### src/rtl/tex_pkg.sv
// Shared texture-unit definitions: footprint quad indices, FSM state encoding,
// and small helpers for the footprint generator and address stages.
package tex_pkg;

   localparam logic [1:0] Q00 = 2'd0;
   localparam logic [1:0] Q10 = 2'd1;
   localparam logic [1:0] Q01 = 2'd2;
   localparam logic [1:0] Q11 = 2'd3;

   localparam logic [2:0] BPP_LOG2_MAX = 3'd4;

   typedef logic [0:0] state_t;
   localparam state_t S_IDLE  = 1'b0;
   localparam state_t S_ISSUE = 1'b1;

   function automatic logic [2:0] clamp_bpp(input logic [2:0] bpp);
      return (bpp > BPP_LOG2_MAX) ? BPP_LOG2_MAX : bpp;
   endfunction

   // Quad 0 is always enabled, so every accepted sample yields at least one beat.
   function automatic logic [3:0] quad_mask(input logic border,
                                            input logic bilinear,
                                            input logic dedup,
                                            input logic x_eq,
                                            input logic y_eq);
      logic [3:0] m;
      m = 4'b0001;
      if (!border && bilinear) begin
         m = 4'b1111;
         if (dedup && x_eq) begin
            m[Q10] = 1'b0;
            m[Q11] = 1'b0;
         end
         if (dedup && y_eq) begin
            m[Q01] = 1'b0;
            m[Q11] = 1'b0;
         end
      end
      return m;
   endfunction

   // Returns {found, index} of the lowest enabled quad strictly above cur.
   function automatic logic [2:0] next_enabled(input logic [3:0] mask,
                                               input logic [1:0] cur);
      logic [2:0] r;
      r = '0;
      for (int unsigned q = 0; q < 4; q++) begin
         if (!r[2] && mask[q] && (q > 32'(cur))) begin
            r = {1'b1, q[1:0]};
         end
      end
      return r;
   endfunction

endpackage

### src/rtl/tex_texel_addr_calc.sv
// Texel address arithmetic: full-width row products for two rows, and the
// per-beat byte address base + row_prod + (x << bpp), modulo 2^AW.
module tex_texel_addr_calc #(
   parameter int W  = 12,
   parameter int AW = 32,
   parameter int PW = 16
) (
   input  logic [W-1:0]    row_y0,
   input  logic [W-1:0]    row_y1,
   input  logic [PW-1:0]   pitch,
   output logic [W+PW-1:0] row_prod0,
   output logic [W+PW-1:0] row_prod1,
   input  logic [AW-1:0]   base,
   input  logic [W+PW-1:0] row_prod,
   input  logic [W-1:0]    col_x,
   input  logic [2:0]      bpp_log2,
   output logic [AW-1:0]   addr
);
   import tex_pkg::*;

   logic [W+PW-1:0] pitch_ext;
   logic [AW-1:0]   col_off;
   logic [AW-1:0]   row_off;

   assign pitch_ext = {{W{1'b0}}, pitch};
   assign row_prod0 = {{PW{1'b0}}, row_y0} * pitch_ext;
   assign row_prod1 = {{PW{1'b0}}, row_y1} * pitch_ext;

   assign col_off = AW'(col_x) << clamp_bpp(bpp_log2);
   assign row_off = AW'(row_prod);
   assign addr    = base + row_off + col_off;

endmodule

### src/rtl/tex_footprint_gen.sv
// Expands a wrapped texture sample into 1..4 texel read requests (or a single
// border token) issued one per cycle under a valid/ready handshake.
module tex_footprint_gen #(
   parameter int W     = 12,
   parameter int AW    = 32,
   parameter int PW    = 16,
   parameter int TAGW  = 8,
   parameter int DEDUP = 1
) (
   input  logic            clk,
   input  logic            rst,
   input  logic            in_valid,
   output logic            in_ready,
   input  logic [W-1:0]    in_x0,
   input  logic [W-1:0]    in_y0,
   input  logic [W-1:0]    in_x1,
   input  logic [W-1:0]    in_y1,
   input  logic            in_border,
   input  logic            in_bilinear,
   input  logic [TAGW-1:0] in_tag,
   input  logic [AW-1:0]   base_addr,
   input  logic [PW-1:0]   row_pitch,
   input  logic [2:0]      bpp_log2,
   output logic            out_valid,
   input  logic            out_ready,
   output logic [AW-1:0]   out_addr,
   output logic [1:0]      out_quad,
   output logic            out_last,
   output logic            out_border,
   output logic [TAGW-1:0] out_tag
);
   import tex_pkg::*;

   state_t            state_q, state_d;
   logic              out_valid_q, out_valid_d;
   logic [1:0]        quad_q, quad_d;
   logic [3:0]        mask_q, mask_d;
   logic [W-1:0]      x0_q, x0_d;
   logic [W-1:0]      x1_q, x1_d;
   logic [W+PW-1:0]   prod0_q, prod0_d;
   logic [W+PW-1:0]   prod1_q, prod1_d;
   logic [AW-1:0]     base_q, base_d;
   logic [2:0]        bpp_q, bpp_d;
   logic [TAGW-1:0]   tag_q, tag_d;
   logic              border_q, border_d;

   logic [W+PW-1:0]   row_prod0, row_prod1;
   logic [W+PW-1:0]   sel_prod;
   logic [W-1:0]      sel_x;
   logic [AW-1:0]     calc_addr;
   logic [2:0]        nxt;
   logic              is_last;
   logic              fire;
   logic              accept;

   // Multipliers see only the input-side y values; the beat path is a mux and an add.
   tex_texel_addr_calc #(
      .W  (W),
      .AW (AW),
      .PW (PW)
   ) u_addr_calc (
      .row_y0    (in_y0),
      .row_y1    (in_y1),
      .pitch     (row_pitch),
      .row_prod0 (row_prod0),
      .row_prod1 (row_prod1),
      .base      (base_q),
      .row_prod  (sel_prod),
      .col_x     (sel_x),
      .bpp_log2  (bpp_q),
      .addr      (calc_addr)
   );

   assign sel_prod = quad_q[1] ? prod1_q : prod0_q;
   assign sel_x    = quad_q[0] ? x1_q : x0_q;

   assign nxt      = next_enabled(mask_q, quad_q);
   assign is_last  = ~nxt[2];
   assign fire     = out_valid_q & out_ready;
   assign in_ready = (state_q == S_IDLE) | (fire & is_last);
   assign accept   = in_valid & in_ready;

   always_comb begin
      state_d     = state_q;
      out_valid_d = out_valid_q;
      quad_d      = quad_q;
      mask_d      = mask_q;
      x0_d        = x0_q;
      x1_d        = x1_q;
      prod0_d     = prod0_q;
      prod1_d     = prod1_q;
      base_d      = base_q;
      bpp_d       = bpp_q;
      tag_d       = tag_q;
      border_d    = border_q;

      if (accept) begin
         state_d     = S_ISSUE;
         out_valid_d = 1'b1;
         quad_d      = Q00;
         mask_d      = quad_mask(in_border, in_bilinear, DEDUP != 0,
                                 in_x1 == in_x0, in_y1 == in_y0);
         x0_d        = in_x0;
         x1_d        = in_x1;
         prod0_d     = row_prod0;
         prod1_d     = row_prod1;
         base_d      = base_addr;
         bpp_d       = clamp_bpp(bpp_log2);
         tag_d       = in_tag;
         border_d    = in_border;
      end else if (fire) begin
         if (is_last) begin
            state_d     = S_IDLE;
            out_valid_d = 1'b0;
         end else begin
            quad_d = nxt[1:0];
         end
      end
   end

   always_ff @(posedge clk) begin
      if (rst) begin
         state_q     <= S_IDLE;
         out_valid_q <= 1'b0;
         quad_q      <= '0;
         mask_q      <= '0;
         x0_q        <= '0;
         x1_q        <= '0;
         prod0_q     <= '0;
         prod1_q     <= '0;
         base_q      <= '0;
         bpp_q       <= '0;
         tag_q       <= '0;
         border_q    <= 1'b0;
      end else begin
         state_q     <= state_d;
         out_valid_q <= out_valid_d;
         quad_q      <= quad_d;
         mask_q      <= mask_d;
         x0_q        <= x0_d;
         x1_q        <= x1_d;
         prod0_q     <= prod0_d;
         prod1_q     <= prod1_d;
         base_q      <= base_d;
         bpp_q       <= bpp_d;
         tag_q       <= tag_d;
         border_q    <= border_d;
      end
   end

   assign out_valid  = out_valid_q;
   assign out_quad   = quad_q;
   assign out_tag    = tag_q;
   assign out_last   = out_valid_q & is_last;
   assign out_border = out_valid_q & border_q;
   assign out_addr   = border_q ? '0 : calc_addr;

endmodule
### config.mk
export PLATFORM = ihp-sg13g2
export DESIGN_NAME = tex_footprint_gen
export DESIGN_NICKNAME = d
export VERILOG_FILES = /design/src/rtl/tex_pkg.sv /design/src/rtl/tex_texel_addr_calc.sv /design/src/rtl/tex_footprint_gen.sv
export SDC_FILE = /design/constraint.sdc
export NUM_CORES = 1
export LEC_CHECK = 0
export ABC_AREA = 0
export BUFFER_PORTS_ARGS = -buffer_cell sg13g2_buf_2
export CORE_MARGIN = 20
export CORE_UTILIZATION = 60
export DETAILED_ROUTE_END_ITERATION = 8
export PLACE_DENSITY = 0.84
export SYNTH_ARGS = -nofsm -noshare
export SYNTH_HDL_FRONTEND = slang
export SYNTH_SLANG_ARGS = --single-unit
### constraint.sdc
create_clock -name clk -period 9 [get_ports clk]
set_input_delay 1.8 -clock clk [delete_from_list [all_inputs] [get_ports clk]]
set_output_delay 1.8 -clock clk [all_outputs]
set_load 0.03 [all_outputs]
==> flow_metrics.py, run 1 <==
metrics = {
    "grt": {
        "antenna_found_initial": 0,
        "grt_max_degree": 17,
        "grt_pass1_wl_um": 146500,
        "grt-ovfl-total": 0,
        "track_usage_pct": 11.39,
        "grt_pass1_vias": 24654,
    },
    "worst_setup_path": {
        "crit_slowest_cell": "a221oi_1",
        "crit_type": "reg2out",
        "cp_top_family": "compound AO/OA/AOI/OAI gates",
        "critPathMostFrequentCell": "o21ai_1",
        "required_ps": 7200,
        "crit_fanout": 8,
        "worstPathArrival_ps": 4950,
        "cp-end-kind": "output port",
        "slowest_delay_ps": 430,
        "cp_num_buf_inv": 2,
        "setup.worst_path.start_class": "flip-flop",
    },
    "clock_tree": {
        "clkLatencyLatePin_ps": 290,
        "cts_root_buffer": "buf_16",
        "cts_buffer_depth": 3,
        "tritoncts": "done",
        "numCtsBuffers": 49,
        "clk_pin_slew_ps": 20,
        "cts_hold_buf": 0,
        "cts_resized": 0,
        "clock_sinks": 130,
        "postCtsSetupRepairBufs": 0,
        "h-tree-depth": 5,
    },
    "place": {
        "port_buffers": 158,
        "place_ws_ps": 2546,
        "routabilityCongestion": 0.5560,
        "place_inst": 4131,
        "hpwl_um": 74520,
    },
    "pwr": {
        "internal-power_uw": 2961,
        "pwr-share-comb_pct": 60.7,
        "swShare_pct": 41.61,
        "p_sw_uw": 2111,
        "clock_power_share_pct": 20.9,
        "cellPowerDensity_nw_per_um2": 105.9,
        "ir_worst_vdd_uv": 5669,
        "power_frac_seq_pct": 18.4,
        "p_leak_uw": 1.944,
    },
    "sta": {
        "skew_ps": 9.121,
        "fin_crit_ps": 6745,
        "drv_fanout": 1,
        "maxSlewViolCount": 0,
        "max_freq_ghz": 0.1483,
        "rsz0062_at_grt": "false",
        "setup_viol": 0,
        "tightest_slew_ps": 540.0,
        "layout_setup_ws_ps": 2255,
        "relSlewSlack_pct": 78.46,
        "finalHoldViolations": 0,
        "finalCritPeriodShare_pct": 74.95,
        "setup_tns_ps": 0,
    },
    "min_path": {
        "hp-class": "reg2reg",
    },
    "cells_and_area": {
        "fin_nets": 4295,
        "final_cell_mix": "nand2_1 (790), xnor2_1 (578), o21ai_1 (336)",
        "post-route-util_pct": 63.44,
        "synthToLayoutAreaGrowth_pct": 3.331,
        "instances_no_fill": 4182,
        "antenna_cells": 0,
        "layout_commonest_cell": "nand2_1",
        "drive_gt1_share_pct": 5.571,
    },
    "drt": {
        "drt_iter0_markers": 1391,
        "vias": 25359,
        "post_drt_wl_per_cell_um": 21.70,
        "routed_wl_um": 90760,
        "dr.pass1.iters": 5,
        "vias_per_cell": 6.064,
        "drtAntennaViolNets": 0,
        "drcViolationCount": 0,
    },
    "logic_synthesis": {
        "synth_compound_area_share_pct": 17.20,
        "synth_top_area_share_pct": 18.10,
        "netlist_instances": 4015,
        "yosysWarningCount": 1,
        "ys_ff_latch": 130,
        "synth_xor_area_share_pct": 23.36,
        "syn_avg_cell_area_um2": 11.55,
        "synthMuxAreaShare_pct": 3.037,
        "yosys.area_share.simple_pct": 31.38,
        "yosys-top-cells-area": "xnor2_1 (18%), dfrbpq_1 (14%), nand2_1 (12%)",
        "yosys.area.top_type": "xnor2_1",
        "mappedNetlistArea_um2": 46360,
        "synth_comb_area_leader": "simple AND/OR/NAND/NOR gates",
        "seq_area_frac_synth_pct": 13.74,
        "synth.distinct_cells": 40,
    },
    "floorplanning": {
        "die-area_um2": 101100,
        "core_um2": 75510,
        "nWellTaps": 0,
        "die_h_um": 318.0,
        "rows": 72,
        "chipWidth_um": 318.0,
        "io_pins": 159,
        "initial_core_util_pct": 61.39,
    },
    "status": {
        "violations": "max-fanout violations",
        "outcome": "finished with violations",
    },
    "run": {
        "maxCapViolCount": 0,
    },
}
[synth_stat cells]
cell and n:
nand4_1 61, or2_1 99, a21o_2 2, a21oi_2 3
nor4_2 3, nor4_1 24, and4_1 9, buf_8 41
nand3b_1 26, xor2_1 168, nand3_1 57, a21oi_1 280
o21ai_1 336, buf_2 65, a221oi_1 34, nand2_1 790
or3_1 14, nand2_2 6, nor2_1 322, nor2_2 4
dfrbpq_1 130, nor2b_1 58, nor3_2 5, buf_16 16
xnor2_1 578, a22oi_1 80, buf_1 220, inv_1 91
and2_1 123, nor2b_2 2, inv_2 1, nor3_1 65
mux2_1 65, or4_1 6, buf_4 58, mux4_1 6
nand2b_1 72, tiehi 1, a21o_1 75, and3_1 19
[final timing paths]
path / start / to / slack [ps] / cells past startpoint
hold reg to reg: prod1_q[15] / prod1_q[15] / 290 / 2
setup reg to reg: out_quad[1] / base_q[2] / 6290 / 14
setup / recovery: out_quad[1] / out_addr[30] / 2250 / 26
hold / removal: prod1_q[15] / prod1_q[15] / 290 / 2
[flip-flops by register name, indices dropped and copies added, names as in the netlist, 2 cells and up]
signal / cells
base_q: 32
prod0_q: 28
prod1_q: 28
x0_q: 12
x1_q: 12
out_tag: 8
bpp_q: 3
mask_q: 3
out_quad: 2
[tightest hold or removal path, cell delays in order (launching register included)]
cell and delay [ps]:
dfrbpq_1 170, nand2_1 40, a21oi_1 50
[through the flow]
step                      cell area [µm²]  power, µW  hold WS (ps)
after CTS                           47900       5066         292.4
after global placement              45670       3924         283.6
final                               47900       5074         288.8
after floorplan                     47290       3541         272.0
after global routing                47900       5443         311.1
after detailed placement            45670       3994         287.7
[power groups by stage]
stage               registers [µW]  clock network (µW)  logic [µW]
finish                         936                1060        3080
global route                   941                1090        3420
CTS                            936                1060        3070
detailed placement             940                   0        3050
global placement               937                   0        2990
floorplan                      927                   0        2610
[logic make-up after synthesis]
| group | count (synthesis) |
|---|---|
| simple gates | 1765 |
| flops | 130 |
| mux | 71 |
| buf+inv | 492 |
| other cells | 1 |
| xor+xnor | 746 |
| compound gates | 810 |
[area by class of cell]
cell class                      count  area [µm²]
Multi-Input combinational cell   3392       34760
Fill cell                        4231       27610
Sequential cell                   130        6369
Timing Repair Buffer              387        3095
Clock buffer                       49        2223
Tie cell                          130       943.5
Inverter                           92       502.6
Clock inverter                      2       10.89
[routing by layer]
metal	vias up	track usage, %	wire length [µm]
Metal2	11241	27.44	45150
Metal5	-	0	26
Metal1	13400	-	-
Metal3	716	18.87	41630
Metal4	2	0.05847	3951
Power figures use the tool's default switching activity.
==> run 2, diff against run 1 <==
- CORE_UTILIZATION: 60 -> 59
- PLACE_DENSITY: 0.84 -> 0.86
- clock period: 9 -> 6 ns (I/O delays scaled with it)
==> run 2 against run 1 <==
The run still ends with max-fanout violations unresolved. Core utilization shrank 1.3 points. Cell area grew 0.25%. Hold slack gained 1.9 ps. Sequential cell count is the same. Cell count grew 0.33%. Clock power grew 50%. Critical endpoint unchanged.
==> flow_metrics.py, run 2 (synthesis results as in run 1) <==
metrics = {
    "clock_tree": {
        "tritoncts": "done",
        "clk_pin_slew_ps": 20,
        "clock_sinks": 130,
        "cts_root_buffer": "buf_16",
        "clkLatencyLatePin_ps": 290,
        "cts_hold_buf": 0,
        "h-tree-depth": 5,
        "numCtsBuffers": 49,
        "cts_buffer_depth": 3,
        "cts_resized": 0,
    },
    "floorplanning": {
        "io_pins": 159,
        "die_h_um": 320.3,
        "rows": 73,
        "core_um2": 77220,
        "chipWidth_um": 320.3,
        "nWellTaps": 0,
        "initial_core_util_pct": 60.03,
        "die-area_um2": 102600,
    },
    "min_path": {
        "hp-class": "reg2reg",
    },
    "cells_and_area": {
        "fin_nets": 4309,
        "largest_reg_flops": 32,
        "final_cell_mix": "nand2_1 (790), xnor2_1 (578), o21ai_1 (336)",
        "layout_commonest_cell": "nand2_1",
        "fin_area_um2": 48020,
        "regMostFlops": "base_q",
        "drive_gt1_share_pct": 5.791,
        "synthToLayoutAreaGrowth_pct": 3.589,
        "reg_top3": "base_q: 32 flops, prod0_q: 28 flops, prod1_q: 28 flops",
        "antenna_cells": 0,
    },
    "place": {
        "routabilityCongestion": 0.5194,
        "placed_cell_area_um2": 45730,
        "port_buffers": 158,
        "hpwl_um": 76530,
    },
    "sta": {
        "maxSlewViolCount": 0,
        "rsz0062_at_grt": "true",
        "finalHoldViolations": 0,
        "skew_ps": 5.485,
        "max_freq_ghz": 0.1740,
        "hold_ws_ps": 290.7,
        "finalCritPeriodShare_pct": 95.78,
        "fin_crit_ps": 5747,
        "drv_fanout": 1,
        "relSlewSlack_pct": 83.12,
        "tightest_slew_ps": 423.4,
        "setup_viol": 0,
    },
    "pwr": {
        "ir_worst_vdd_uv": 7777,
        "p_leak_uw": 2.075,
        "cellPowerDensity_nw_per_um2": 158.6,
    },
    "grt": {
        "grt-ovfl-total": 0,
        "track_usage_pct": 11.53,
        "grt_max_degree": 17,
        "antenna_found_initial": 0,
        "grt_pass1_wl_um": 148100,
        "grt_pass1_vias": 24469,
    },
    "worst_setup_path": {
        "slowest_delay_ps": 320,
        "worstPathArrival_ps": 4550,
        "setup.worst_path.start_class": "flip-flop",
        "crit_type": "reg2out",
        "crit_slowest_cell": "dfrbpq_1",
        "cp-end-kind": "output port",
        "required_ps": 4800,
        "crit_fanout": 8,
    },
    "drt": {
        "vias_per_cell": 6.129,
        "post_drt_wl_per_cell_um": 22.26,
        "drtAntennaViolNets": 0,
        "drt_iter0_markers": 1449,
        "dr.pass1.iters": 5,
        "vias": 25718,
        "routed_wl_um": 93390,
        "drcViolationCount": 0,
    },
    "run": {
        "maxCapViolCount": 0,
    },
    "status": {
        "outcome": "finished with violations",
        "violations": "max-fanout violations",
    },
}
-- run 2: cell count changes in the layout (fill, tap and decap cells not counted) --
cell | before | now
buf_1 | 229 | 233
buf_2 | 158 | 168
-- run 2: critical path, delay by kind of cell, from the launching register on --
kind | cells | cell delay, ps
XOR/XNOR | 1 | 110
multiplexers | 1 | 240
flip-flops | 1 | 320
AND/OR/NAND/NOR | 12 | 1450
AO/OA/AOI/OAI | 9 | 1250
buffers and inverters | 5 | 900
-- run 2: final timing paths --
kind               start           end  slack (ps)  depth (start not counted)
max reg2reg  out_quad[0]     base_q[2]        3260                         12
min          prod1_q[20]   prod1_q[20]         290                          2
max          out_quad[0]  out_addr[30]         250                         28
min reg2reg  prod1_q[20]   prod1_q[20]         290                          2
-- run 2: power breakdown --
group          switching, µW  total [µW]  internal (µW)
registers               52.0        1410           1350
logic                   2710        4620           1910
clock network            410        1590           1180
total                   3170        7620           4440
-- run 2: per-stage QoR --
step / instances / utilization, % / setup TNS (ps) / power (µW) / setup WS (ps)
global route: 4196 / 62.19 / -100.4 / 8184 / -53.93
global placement: 4138 / 59.22 / 0 / 5891 / 591.5
CTS: 4191 / 62.14 / 0 / 7616 / 176.2
floorplan: 4144 / - / 0 / 5311 / 1050
finish: 4196 / 62.19 / 0 / 7616 / 253.0
detailed placement: 4138 / 59.22 / 0 / 6002 / 426.1
-- run 2: repair_timing --
| action | in CTS | in global routing |
|---|---|---|
| pin swaps | 1 | 3 |
| setup buffers | 2 | 5 |
| setup endpoints to repair | 1 | 8 |
-- run 2: area by class of cell --
cell class	count	area, µm²
clock buffer	49	2223
clock inverter	2	10.89
fill	4236	29200
inverter	92	502.6
multi-input combinational	3392	34760
sequential	130	6369
tie	130	943.5
timing repair buffer	401	3215
-- run 2: per-layer routing --
layer | wire (µm) | GRT usage (%)
Metal4 | 4801 | 0.2495
Metal2 | 47210 | 28.36
Metal5 | 67 | 0
Metal3 | 41310 | 18.52
==> run 3, diff against run 2 <==
- CORE_UTILIZATION: 59 -> 60
- PLACE_DENSITY: 0.86 -> 0.87
- SLEW_MARGIN: default -> 30
- SYNTH_HIERARCHICAL: default -> 1
==> run 3 against run 2 <==
The flow still finishes with violations (max-fanout violations). Sequential share of layout area down 0.78 points. Sequential power about the same. Wire length up 9.3%. Critical endpoint is now out_addr[26].
==> flow_metrics.py, run 3 <==
metrics = {
    "cells_and_area": {
        "fin_nets": 4534,
        "multiInputGateArea_um2": 37320,
        "largest_reg_flops": 32,
        "seq_area_um2": 6370,
        "post-route-util_pct": 62.64,
        "regMostFlops": "base_q",
        "final_cell_mix": "nand2_1 (738), xnor2_1 (560), o21ai_1 (334)",
        "drive_gt1_share_pct": 11.24,
        "fillers": 4426,
        "reg_top3": "base_q: 32 flops, prod0_q: 28 flops, prod1_q: 28 flops",
        "layout_commonest_cell": "nand2_1",
        "antenna_cells": 0,
        "synthToLayoutAreaGrowth_pct": 2.798,
    },
    "drt": {
        "dr.pass1.iters": 5,
        "vias": 27999,
        "routed_wl_um": 102100,
        "drtAntennaViolNets": 0,
        "drcViolationCount": 0,
        "post_drt_wl_per_cell_um": 23.09,
        "vias_per_cell": 6.333,
        "drt_iter0_markers": 2140,
    },
    "clock_tree": {
        "clock_sinks": 130,
        "clk_pin_slew_ps": 20,
        "cts_root_buffer": "buf_16",
        "clkLatencyLatePin_ps": 290,
        "numCtsBuffers": 49,
        "tritoncts": "done",
        "cts_buffer_depth": 3,
        "h-tree-depth": 5,
    },
    "logic_synthesis": {
        "yosysMostFrequentCell": "nand2_1",
        "mappedNetlistArea_um2": 49670,
        "synth_top_area_share_pct": 16.37,
        "synth.distinct_cells": 40,
        "syn_avg_cell_area_um2": 11.80,
        "seq_area_frac_synth_pct": 12.82,
        "netlist_instances": 4210,
        "synth_ff_type": "dfrbpq_1",
        "synthTopCellsByCount": "nand2_1 (738), xnor2_1 (560), o21ai_1 (334)",
        "yosysWarningCount": 4,
        "yosys-top-cells-area": "xnor2_1 (16%), dfrbpq_1 (13%), nand2_1 (11%)",
        "yosys.area.top_type": "xnor2_1",
        "ys_ff_latch": 130,
    },
    "floorplanning": {
        "initial_core_util_pct": 60.93,
        "io_pins": 159,
        "rows": 75,
        "nWellTaps": 0,
        "die-area_um2": 107400,
        "die_h_um": 327.7,
        "chipWidth_um": 327.7,
        "core_um2": 81510,
    },
    "worst_setup_path": {
        "slowest_delay_ps": 310,
        "critPathMostFrequentCell": "a221oi_1",
        "setup.worst_path.start_class": "flip-flop",
        "required_ps": 4800,
        "worstPathArrival_ps": 4660,
        "crit_fanout": 8,
        "crit_type": "reg2out",
        "cp_top_family": "compound AO/OA/AOI/OAI gates",
        "crit_slowest_cell": "dfrbpq_1",
        "regToRegStartpoint": "out_quad[1]",
        "cp_num_buf_inv": 5,
        "crit_path_start": "bpp_q[0]",
        "cp-end-kind": "output port",
    },
    "min_path": {
        "hp-class": "reg2reg",
        "min-delay-start": "prod1_q[0]",
    },
    "grt": {
        "grt_pass1_wl_um": 158700,
        "antenna_found_initial": 0,
        "grt_pass1_vias": 25824,
        "grt-ovfl-total": 0,
        "grt_max_degree": 17,
        "track_usage_pct": 11.82,
    },
    "sta": {
        "skew_ps": 8.768,
        "finalCritPeriodShare_pct": 97.60,
        "maxSlewViolCount": 0,
        "relSlewSlack_pct": 84.18,
        "fin_crit_ps": 5856,
        "drv_fanout": 1,
        "max_freq_ghz": 0.1708,
        "tightest_slew_ps": 396.8,
        "finalHoldViolations": 0,
        "setup_viol": 0,
    },
    "place": {
        "hpwl_um": 81000,
        "routabilityCongestion": 0.5066,
        "port_buffers": 158,
    },
    "pwr": {
        "ir_worst_vdd_uv": 10550,
        "cellPowerDensity_nw_per_um2": 155.0,
        "p_leak_uw": 2.180,
        "design_power_total_uw": 7913,
    },
    "status": {
        "violations": "max-fanout violations",
        "outcome": "finished with violations",
    },
    "run": {
        "maxCapViolCount": 0,
    },
}
==> run 3: cell count changes after synthesis, moves of 20 or more <==
cell      change
nand2_2     +132
a21oi_2     +112
nor2_1       -59
a21oi_1      -52
nand2_1      -52
nor2b_1      +40
a221oi_1     +20
inv_1        +20
==> run 3: worst min-delay path: cells and delay by family (launching register included) <==
kind | cells | cell delay (ps)
and+or+nand+nor | 1 | 40
AOI/OAI and AO/OA | 1 | 50
DFF | 1 | 180
==> run 3: path summary, 6_finish.rpt <==
kind                                     end  slack [ps]  cells after the start
worst max register to register     base_q[7]        3210                     13
worst min register to register    prod1_q[0]         300                      2
worst min-delay path              prod1_q[0]         300                      2
worst max-delay path            out_addr[26]         140                     27
==> run 3: routing by layer <==
layer	up-vias	wire length, µm	track usage, %
Metal1	14151	-	-
Metal2	12589	51770	30.15
Metal3	1234	42950	17.94
Metal4	25	7207	0.5085
Metal5	-	131	0
==> run 3: power breakdown <==
group          total [µW]  switching [µW]  internal [µW]
Clock                1590             407           1180
Combinational        4920            2970           1950
Sequential           1400            53.1           1350
Total                7910            3430           4480
==> run 3: what timing repair did <==
item | 4_1_cts | 5_1_grt
endpoints found under the setup margin | 6 | 8
setup buffers | 6 | 22
gates resized for setup | 1 | 14
hold buffers | 0 | 0
pin swaps | 3 | 21
==> run 3: cells by family (layout without fill, tap and decap cells) <==
logic type,after synthesis,after routing,synth area share [%]
other cells,1,130,0.01461
compound gates,885,885,18.82
buf+inv,530,612,12.11
xor+xnor,747,747,21.83
mux,75,75,2.941
flops,130,130,12.82
simple gates,1842,1842,31.46
==> run 3: area by class of cell <==
class                      instances  area share (%)
multi-input combinational       3549           73.10
timing repair buffer             449           7.001
clock inverter                     2         0.02132
clock buffer                      49           4.353
inverter                         112           1.198
tie                              130           1.848
sequential                       130           12.48
==> run 3: per-stage QoR <==
stage / worst slack, ps / hold slack (ps) / TNS (ps) / instances / area (µm²)
2_1_floorplan: 505.3 / 277.8 / 0 / 4339 / 50600
3_3_place_gp: 206.6 / 287.0 / 0 / 4342 / 48560
3_5_place_dp: 115.5 / 292.0 / 0 / 4342 / 48560
4_1_cts: 5.584 / 301.6 / 0 / 4399 / 50840
5_1_grt: -196.8 / 318.8 / -560.3 / 4421 / 51060
6_report: 144.2 / 300.8 / 0 / 4421 / 51060
